===== src/rtl/u_ifu_fetch_queue_if.sv =====
// rtl/u_ifu_fetch_queue_if.sv - fetch packet in / instruction out handshake bundle
interface u_ifu_fetch_queue_if #(
    parameter int DEPTH      = 4,
    parameter int PC_WIDTH   = 32,
    parameter int INST_WIDTH = 32
);
    localparam int CW = $clog2(DEPTH + 1);

    logic                  fq_in_valid;
    logic                  fq_in_ready;
    logic [PC_WIDTH-1:0]   fq_in_pc;
    logic [INST_WIDTH-1:0] fq_in_inst0;
    logic [INST_WIDTH-1:0] fq_in_inst1;
    logic                  fq_in_unalign;
    logic                  bru_flush;
    logic                  fq_out_valid;
    logic                  fq_out_ready;
    logic [PC_WIDTH-1:0]   fq_out_pc;
    logic [INST_WIDTH-1:0] fq_out_inst;
    logic                  fq_out_unalign;
    logic [CW-1:0]         fq_count;

    modport master (
        output fq_in_valid, fq_in_pc, fq_in_inst0, fq_in_inst1, fq_in_unalign,
        output bru_flush, fq_out_ready,
        input  fq_in_ready, fq_out_valid, fq_out_pc, fq_out_inst, fq_out_unalign, fq_count
    );

    modport slave (
        input  fq_in_valid, fq_in_pc, fq_in_inst0, fq_in_inst1, fq_in_unalign,
        input  bru_flush, fq_out_ready,
        output fq_in_ready, fq_out_valid, fq_out_pc, fq_out_inst, fq_out_unalign, fq_count
    );
endinterface


===== src/rtl/u_ifu_fetch_queue.sv =====
// rtl/u_ifu_fetch_queue.sv - fetch packet queue feeding decode one instruction per cycle
module u_ifu_fetch_queue #(
    parameter int DEPTH      = 4,
    parameter int PC_WIDTH   = 32,
    parameter int INST_WIDTH = 32
) (
    input  logic               clk,
    input  logic               rst,
    u_ifu_fetch_queue_if.slave fq
);
    localparam int AW = $clog2(DEPTH);
    localparam int CW = $clog2(DEPTH + 1);

    logic [PC_WIDTH-1:0]   mem_pc    [DEPTH];
    logic [INST_WIDTH-1:0] mem_inst0 [DEPTH];
    logic [INST_WIDTH-1:0] mem_inst1 [DEPTH];
    logic                  mem_ua    [DEPTH];

    logic [AW-1:0] rd_ptr;
    logic [AW-1:0] wr_ptr;
    logic [CW-1:0] count;
    logic          slot_sel;

    logic out_valid;
    logic push;
    logic consume;
    logic pop;

    assign fq.fq_in_ready = (count != CW'(DEPTH));
    assign out_valid      = (count != '0);
    assign fq.fq_out_valid = out_valid;
    assign fq.fq_count     = count;

    assign push    = fq.fq_in_valid & fq.fq_in_ready & ~fq.bru_flush;
    assign consume = out_valid & fq.fq_out_ready & ~fq.bru_flush;
    // Unaligned packets retire after slot 0; their second word is never decoded.
    assign pop     = consume & (slot_sel | mem_ua[rd_ptr]);

    always_ff @(posedge clk) begin
        if (push) begin
            mem_pc[wr_ptr]    <= fq.fq_in_pc;
            mem_inst0[wr_ptr] <= fq.fq_in_inst0;
            mem_inst1[wr_ptr] <= fq.fq_in_inst1;
            mem_ua[wr_ptr]    <= fq.fq_in_unalign;
        end
    end

    always_ff @(posedge clk) begin
        if (rst || fq.bru_flush) begin
            rd_ptr   <= '0;
            wr_ptr   <= '0;
            count    <= '0;
            slot_sel <= 1'b0;
        end else begin
            if (push) begin
                wr_ptr <= wr_ptr + AW'(1);
            end
            if (pop) begin
                rd_ptr <= rd_ptr + AW'(1);
            end
            count <= count + CW'(push) - CW'(pop);
            if (consume) begin
                slot_sel <= ~pop;
            end
        end
    end

    always_comb begin
        fq.fq_out_pc      = '0;
        fq.fq_out_inst    = '0;
        fq.fq_out_unalign = 1'b0;
        if (out_valid) begin
            fq.fq_out_unalign = mem_ua[rd_ptr];
            if (slot_sel) begin
                fq.fq_out_pc   = mem_pc[rd_ptr] + PC_WIDTH'(4);
                fq.fq_out_inst = mem_inst1[rd_ptr];
            end else begin
                fq.fq_out_pc   = mem_pc[rd_ptr];
                fq.fq_out_inst = mem_inst0[rd_ptr];
            end
        end
    end
endmodule


===== src/flat_wrapper.sv =====
// flat-port wrapper written by rule: the top's interface ports become plain ports
module u_ifu_fetch_queue_flat 
#(
    parameter int DEPTH      = 4,
    parameter int PC_WIDTH   = 32,
    parameter int INST_WIDTH = 32
)
  (clk, rst, fq_fq_in_valid, fq_fq_in_pc, fq_fq_in_inst0, fq_fq_in_inst1, fq_fq_in_unalign, fq_bru_flush, fq_fq_out_ready, fq_fq_in_ready, fq_fq_out_valid, fq_fq_out_pc, fq_fq_out_inst, fq_fq_out_unalign, fq_fq_count);
  u_ifu_fetch_queue_if #(.DEPTH(DEPTH), .PC_WIDTH(PC_WIDTH), .INST_WIDTH(INST_WIDTH)) fq_i ();
  input  logic clk;
  input  logic rst;
  input wire logic [$bits(fq_i.fq_in_valid)-1:0] fq_fq_in_valid;
  input wire logic [$bits(fq_i.fq_in_pc)-1:0] fq_fq_in_pc;
  input wire logic [$bits(fq_i.fq_in_inst0)-1:0] fq_fq_in_inst0;
  input wire logic [$bits(fq_i.fq_in_inst1)-1:0] fq_fq_in_inst1;
  input wire logic [$bits(fq_i.fq_in_unalign)-1:0] fq_fq_in_unalign;
  input wire logic [$bits(fq_i.bru_flush)-1:0] fq_bru_flush;
  input wire logic [$bits(fq_i.fq_out_ready)-1:0] fq_fq_out_ready;
  output wire logic [$bits(fq_i.fq_in_ready)-1:0] fq_fq_in_ready;
  output wire logic [$bits(fq_i.fq_out_valid)-1:0] fq_fq_out_valid;
  output wire logic [$bits(fq_i.fq_out_pc)-1:0] fq_fq_out_pc;
  output wire logic [$bits(fq_i.fq_out_inst)-1:0] fq_fq_out_inst;
  output wire logic [$bits(fq_i.fq_out_unalign)-1:0] fq_fq_out_unalign;
  output wire logic [$bits(fq_i.fq_count)-1:0] fq_fq_count;
  assign fq_i.fq_in_valid = fq_fq_in_valid;
  assign fq_i.fq_in_pc = fq_fq_in_pc;
  assign fq_i.fq_in_inst0 = fq_fq_in_inst0;
  assign fq_i.fq_in_inst1 = fq_fq_in_inst1;
  assign fq_i.fq_in_unalign = fq_fq_in_unalign;
  assign fq_i.bru_flush = fq_bru_flush;
  assign fq_i.fq_out_ready = fq_fq_out_ready;
  assign fq_fq_in_ready = fq_i.fq_in_ready;
  assign fq_fq_out_valid = fq_i.fq_out_valid;
  assign fq_fq_out_pc = fq_i.fq_out_pc;
  assign fq_fq_out_inst = fq_i.fq_out_inst;
  assign fq_fq_out_unalign = fq_i.fq_out_unalign;
  assign fq_fq_count = fq_i.fq_count;
  u_ifu_fetch_queue #(.DEPTH(DEPTH), .PC_WIDTH(PC_WIDTH), .INST_WIDTH(INST_WIDTH)) u_core (.clk(clk), .rst(rst), .fq(fq_i));
endmodule

===== config.mk =====
export PLATFORM = asap7
export DESIGN_NAME = u_ifu_fetch_queue_flat
export DESIGN_NICKNAME = d
export VERILOG_FILES = /design/src/rtl/u_ifu_fetch_queue_if.sv /design/src/rtl/u_ifu_fetch_queue.sv /design/src/flat_wrapper.sv
export SDC_FILE = /design/constraint.sdc
export NUM_CORES = 1
export LEC_CHECK = 0
export ABC_CLOCK_PERIOD_IN_PS = 560
export BUFFER_PORTS_ARGS = -buffer_cell BUFx2_ASAP7_75t_R
export CORE_UTILIZATION = 30
export CORNER = BC
export CTS_BUF_LIST = BUFx8_ASAP7_75t_R
export CTS_CLUSTER_DIAMETER = 25
export CTS_CLUSTER_SIZE = 30
export DETAILED_ROUTE_END_ITERATION = 8
export SLEW_MARGIN = 0
export SYNTH_ARGS = -nofsm -noshare
export SYNTH_HDL_FRONTEND = slang
export SYNTH_SLANG_ARGS = --single-unit
export TNS_END_PERCENT = 5

===== constraint.sdc =====
# times in ps, capacitances in fF
create_clock -name clk -period 560 [get_ports clk]
set_clock_uncertainty 15 [all_clocks]
set_input_delay 84 -clock clk [delete_from_list [all_inputs] [get_ports clk]]
set_output_delay 84 -clock clk [all_outputs]
set_load 5 [all_outputs]

Yosys cells after proc, flatten, opt, wreduce, memory -nomap -nowiden
Memories as Yosys holds them, arrays and structs flattened. A register that Yosys moved wholly into a read port is not among the register bits.
Index checks and enable logic that the tools add are counted.
Storage, ports and cells
  register bits: 8
  memory bits (writable): 388
  input port bits: 102
  output and inout bits: 70
  logic and storage cells: 39
  memories: 4
Cells by class
  add/sub/neg operators: 5
  equal/unequal tests: 1
  mux-type cells: 15
  bitwise gates (word level): 8
  reduce and logical (&&, ||, !) cells: 2
Memory list
  u_core.mem_inst0: depth 4, width 32, read ports 1, clocked after Yosys merged registers in 1, wr ports 1, line u_ifu_fetch_queue.sv:15  | logic [INST_WIDTH-1:0] mem_inst0 [DEPTH];
  u_core.mem_inst1: depth 4, width 32, read ports 1, clocked after Yosys merged registers in 1, wr ports 1, line u_ifu_fetch_queue.sv:16  | logic [INST_WIDTH-1:0] mem_inst1 [DEPTH];
  u_core.mem_pc: depth 4, width 32, read ports 1, clocked after Yosys merged registers in 1, wr ports 1, line u_ifu_fetch_queue.sv:14  | logic [PC_WIDTH-1:0] mem_pc [DEPTH];
  u_core.mem_ua: depth 4, width 1, read ports 1, clocked after Yosys merged registers in 1, wr ports 1, line u_ifu_fetch_queue.sv:17  | logic mem_ua [DEPTH];
Operator list (number)
  two-way mux 32 bit: 4
  adder 32 x 3 -> 32 bit (second input constant): 1
  two-way mux 2 bit: 8
  bitwise AND 1 bit: 5
  adder 2 x 1 -> 2 bit (second input constant): 2
  adder 3 x 1 -> 3 bit: 1
  two-way mux 1 bit: 3
  inequality test 3 bit (second input constant): 1
  nonzero test 3 bit: 1
  subtractor 3 x 1 -> 3 bit: 1
  NOT 1 bit: 2
  logical OR 1 bit: 1
  OR 1 bit: 1

Logic depth before layout (Yosys ltp)
Gate-level depths: netlist of the first run.
  depth after elaboration: 6
  mapped depth: 13

Least setup slack after synthesis of the first run
Ideal clock, no wire load.
  path kind: register to output
  start point: reg with a tool-made name
  end point: out fq_fq_out_pc[29]
  arrival time: 254.9 ps
  data required time: 461.0 ps
  path slack: 206.1 ps
  cell stages (with the launch flop): 12
  cell sequence: DFFHQNx1 -> BUFx6f -> BUFx12f -> NAND2x1 -> OA211x2 -> OA222x2 -> AND3x1 -> BUFx3 -> AND4x1 -> BUFx3 -> AND3x4 -> AOI211x1
RTL lines
  end, declared: line flat_wrapper.sv:21  | output wire logic [$bits(fq_i.fq_out_pc)-1:0] fq_fq_out_pc;

==> results of run 1 <==
path summary, 6_finish.rpt:
path	startpoint	end	cells past startpoint	slack (ps)
worst min-delay path	rst	u_core.fq.fq_count[1]	3	14
worst min register to register	u_core.mem_inst0[1][12]	u_core.mem_inst0[1][12]	2	35
worst max register to register	flip-flop	u_core.fq.fq_count[2]	11	171
worst max-delay path	flip-flop	fq_fq_out_pc[16]	9	16
state kept, by name, indices dropped and copies added, names as in the netlist, named ones only:
register            cells
u_core.mem_inst0      128
u_core.mem_inst1      128
u_core.mem_pc         128
u_core.mem_ua           4
u_core.fq.fq_count      3
u_core.rd_ptr           2
u_core.wr_ptr           2
u_core.slot_sel         1
per-stage QoR:
stage               power (mW)  setup slack [ps]  hold WS, ps
finish                    2.49              16.2         14.2
floorplan                 1.97               206         32.6
CTS                       2.51              27.2         7.93
global placement          2.05               108         34.1
detailed placement        2.06               104         34.3
global route              2.57              4.92         7.60
cell families after synthesis:
group | count (synthesis) | synth area share [%]
adders and majority gates | 1 | 0.0749
AOI/OAI and AO/OA | 639 | 23.5
buffers and inverters | 351 | 7.84
and+or+nand+nor | 775 | 25.2
DFF | 398 | 42.6
xor gates and xnor gates | 14 | 0.824
per-layer routing:
metal	GRT usage (%)	vias up	routed length, um
M1	-	7278	-
M2	15.3	9820	2390
M3	13.3	706	2780
M4	1.56	116	424
M5	1.40	2	184
M6	0	0	0
M7	0	-	0
report_power, final:
part | total [mW] | internal, mW | switching [mW]
registers | 1.46 | 1.33 | 0.130
logic | 0.553 | 0.327 | 0.225
clock network | 0.480 | 0.148 | 0.331
worst register-to-register path, stage delays in order (launching register included):
cell and delay (ps):
DFFHQNx3 80, INVx4 40, BUFx3 43, OAI21x1 26, AO21x1 26, OA21x2 28
XNOR2x2 29, AND2x2 16, FAx1 17, XNOR2x2 29, XNOR2x2 20, AND2x2 14
placed cells by master, fill, tap and decap left out:
master        n
AO211x2      12
OA222x2       2
AND2x2       32
FAx1          1
AOI22x1       3
DFFHQNx1    396
AOI211x1      2
BUFx8        17
DFFHQNx3      2
NOR2x1      394
AND5x1        3
AND4x1        6
AND3x4        5
NAND2x1     182
AND3x2        2
OR3x1        67
NAND3x1       5
AOI21x1       9
OA22x2        1
OR2x2        24
OA211x2     169
OA21x2        8
NOR3x1        1
OAI21x1      16
INVx4         1
INVx1       184
XOR2x2        3
CKINVDCx16    1
XNOR2x2      11
AO21x1      417
INVx2         1
BUFx2       171
INVx3         1
BUFx3        21
AND3x1       53
AND4x2        1
BUFx6f       12
synthesized netlist by cell type (all sizes together), types with 11 or more instances:
master,instances
OR3,67
AO211,12
AO21,417
OR2,24
DFFHQN,398
NAND2,182
AND3,60
OAI21,16
XNOR2,11
NOR2,394
OA211,169
BUF,170
AND2,32
INV,181
cell type report:
| type | instances | area, um^2 |
|---|---|---|
| Multi-Input combinational cell | 1429 | 136 |
| Sequential cell | 398 | 116 |
| Fill cell | 4064 | 614 |
| Timing Repair Buffer | 204 | 16.1 |
| Inverter | 181 | 7.98 |
| Tap cell | 278 | 8.11 |
| Clock buffer | 17 | 2.97 |
| Clock inverter | 7 | 0.729 |
==> impl_metrics.yaml, run 1 <==
clocking:
  cts_made_buffers: 17
  worstSkewPairLatency_ps: 67
  ctsResizeCount: 0
  cts-hold-fix-buffers: 0
  cts_setup_buffers: 0
  cts.clk_slew.worst_paths_ps: 28
  cts_max_level: 1
  cts_tree: "built"
  clock-root-buffer: "BUFx8"
  clk_path_buf_depth: 3
  clock_sinks: 398
detailed_routing:
  drtIter0Drc: 380
  wl_um: 5770
  antenna_left: 0
  first_pass_iters: 4
  viasPerCell: 7.13
  wl_per_cell_um: 2.30
  vias: 17900
  drcViolationCount: 0
setup_path:
  required_ps: 461
  critical_path_class: "reg2out"
  path_cells: "BUFx6f, OR2x2, OAI21x1, AO21x1, AND5x1, AND3x1, AND5x1, AO21x1, BUFx2"
  worst-endpoint-arrival_ps: 445
  start_kind: "flip-flop"
  critPathMaxFanout: 55
  critical_path.slowest_cell: "DFFHQNx3"
  worst_path_dominant_cell_family: "simple AND/OR/NAND/NOR gates"
  crit_buf_inv: 2
  slowest_delay_ps: 82
  critPathCaptureType: "output port"
place:
  place_area_um2: 284
  dp_cells: 2490
  gp_congestion: 0.529
  port-buffer-count: 171
  dpl.hpwl_um: 3750
synth:
  synth_ff_type: "DFFHQNx1"
  synth-async-reset-ratio_pct: 0
  synth_top_area_cell: "DFFHQNx1"
  yosys_warnings: 1
  synth.distinct_cells: 34
  yosysSeqAreaShare_pct: 42.6
  synth_area_um2: 272
  synth.avg_cell_area_um2: 0.125
  syn_nets: 2281
  synthTopCellsByArea: "DFFHQNx1, AO21x1, NOR2x1"
  synth_top_area_share_pct: 42.6
  syn_inst: 2178
  ys_ff_latch: 398
cells_and_area:
  antenna_cells: 0
  postLayoutCellArea_um2: 287
  syn_to_final_growth_pct: 5.51
  finalNonFillerCells: 2514
  final_core_util_pct: 31.9
  fin_nets: 2334
  drive_gt1_share_pct: 22.2
status:
  outcome: "finished clean"
power_and_ir_drop:
  powerDensity_nw_per_um2: 8670
  p_leak_nw: 177
  peakVddDrop_mv: 2.42
floorplanning:
  die_w_um: 32.1
  initial_core_util_pct: 30.2
  fp-row-count: 111
  core_um2: 901
  fp.dieH_um: 32.1
  io_pins: 172
  die-area_um2: 1030
timing:
  fin_crit_sh_pct: 97.1
  slew_headroom_pct: 11.6
  fmax_ghz: 1.84
  hold_viol: 0
  post-route-min-period_ps: 544
  slew_violations: 0
  tightest_slew_ps: 283
  final-setup-viol-count: 0
  finalSetupTns_ps: 0
  rsz0062_at_grt: "no"
global_routing:
  grt-ovfl-total: 0
  grt_first_pass_wirelength_um: 8810
  first_global_vias: 16700
  grt_max_degree: 91
  gr-usage-all-layers_pct: 6.50
run:
  cap_violations: 0
worst_hold_path:
  min_path_type: "in2reg"
Note: power is estimated with default switching activity, not from simulation.
==> inputs of run 2 (changes only) <==
Settings changed: PLACE_DENSITY set to 0.56.
==> impl_metrics.yaml, run 2 (synthesized netlist as in run 1, its figures left out) <==
detailed_routing:
  drcViolationCount: 0
  first_pass_iters: 4
  wl_um: 5830
  wl_per_cell_um: 2.32
  antenna_left: 0
  vias: 17900
  routed-wl-m4_um: 467
  m3WireLength_um: 2720
  viasPerCell: 7.10
  drtIter0Drc: 366
  m2_length_um: 2430
setup_path:
  start_kind: "flip-flop"
  critical_path_class: "reg2out"
  critPathCaptureType: "output port"
  regToRegSetupSlack_ps: 176
  cp.depth: 6
  path_cells: "BUFx6f, BUFx6f, OA211x2, OR3x1, AND3x1, BUFx2"
  required_ps: 461
  crit_top_cell: "BUFx6f"
  r2r.worst_path.cells: 11
  worst_path_dominant_cell_family: "buffers and inverters"
  crit_buf_inv: 3
  crit_end: "fq_fq_out_inst[13]"
  r2r-end: "u_core.fq.fq_count[2]"
  critical_path.slowest_cell: "OA211x2"
  slowest_delay_ps: 68
  worst-endpoint-arrival_ps: 464
  critPathMaxFanout: 116
timing:
  slew_violations: 0
  post-route-min-period_ps: 563
  fin_ws_ps: -3.43
  rsz0062_at_grt: "no"
  slew_headroom_pct: 1.48
  fmax_ghz: 1.77
  final-setup-viol-count: 4
  tightest_slew_ps: 315
  fin_crit_sh_pct: 101
  hold_viol: 0
floorplanning:
  fp-row-count: 111
  die_w_um: 32.1
  fp.dieH_um: 32.1
  core_um2: 901
  initial_core_util_pct: 30.2
  io_pins: 172
  die-area_um2: 1030
global_routing:
  grt_max_degree: 117
  gr-usage-all-layers_pct: 6.58
  grt_first_pass_wirelength_um: 8870
  grt-ovfl-total: 0
  first_global_vias: 16600
clocking:
  ctsResizeCount: 0
  clock-root-buffer: "BUFx8"
  cts.clk_slew.worst_paths_ps: 28
  cts-hold-fix-buffers: 0
  cts_made_buffers: 17
  cts_max_level: 1
  worstSkewPairLatency_ps: 66
  cts_tree: "built"
  cts_setup_buffers: 0
  clk_path_buf_depth: 3
  clock_sinks: 398
cells_and_area:
  syn_to_final_growth_pct: 5.59
  postLayoutCellArea_um2: 288
  drive_gt1_share_pct: 22.3
  final_cell_mix: "AO21x1, DFFHQNx1, NOR2x1, INVx1, NAND2x1"
  top_regs: "u_core.mem_inst0: 128 flops, u_core.mem_inst1: 128 flops, u_core.mem_pc: 128 flops"
  fin_nets: 2338
  layout_commonest_cell: "AO21x1"
  antenna_cells: 0
power_and_ir_drop:
  power_mw: 2.49
  peakVddDrop_mv: 2.57
  p_leak_nw: 177
  powerDensity_nw_per_um2: 8670
worst_hold_path:
  min_path_type: "in2reg"
run:
  cap_violations: 0
status:
  failed_checks: "negative setup slack"
  outcome: "complete, but fails checks"
place:
  gp_congestion: 0.534
  port-buffer-count: 171
  dpl.hpwl_um: 3780
  place_area_um2: 284
run 2: final cells by class:
class / count / area (um^2)
clock inverters: 6 / 0.656
repair buffers: 208 / 16.3
clock buffers: 17 / 2.97
well taps: 278 / 8.11
multi-input cells: 1429 / 136
fillers: 4164 / 614
inverters: 181 / 7.98
flip-flops and latches: 398 / 116
run 2: report_power, final:
group	switching [mW]	internal, mW
clock	0.334	0.147
sequential	0.131	1.33
combinational	0.224	0.327
total	0.689	1.80
run 2: worst min-delay path by stage:
stage	startpoint	to	cells past startpoint
2_1_floorplan	u_core.mem_pc[1][27]	u_core.mem_pc[1][27]	2
3_3_place_gp	u_core.mem_pc[1][27]	u_core.mem_pc[1][27]	2
5_1_grt	fq_fq_in_pc[5]	u_core.mem_pc[2][5]	2
6_report	fq_fq_in_pc[0]	u_core.mem_pc[3][0]	2
4_1_cts	rst	u_core.fq.fq_count[1]	3
3_5_place_dp	u_core.mem_pc[1][27]	u_core.mem_pc[1][27]	2
run 2: per-stage QoR:
stage	setup WS (ps)	utilization, %	setup TNS (ps)	std cells	hold slack (ps)
4_1_cts	27.9	31.9	0	2517	9.38
2_1_floorplan	206	-	0	2178	32.6
5_1_grt	3.46	31.9	0	2517	10.1
3_5_place_dp	106	31.5	0	2494	34.1
6_report	-3.43	31.9	-9.95	2517	15.0
3_3_place_gp	107	31.5	0	2494	33.8
run 2: metal layers:
metal / vias up / track usage [%] / part of all wire [%]
M7: - / 0 / 0
M6: 0 / 0 / 0
M5: 0 / 1.56 / 3.7
M4: 108 / 1.73 / 8.0
M3: 739 / 13.3 / 47
M2: 9746 / 15.5 / 42
M1: 7285 / - / -
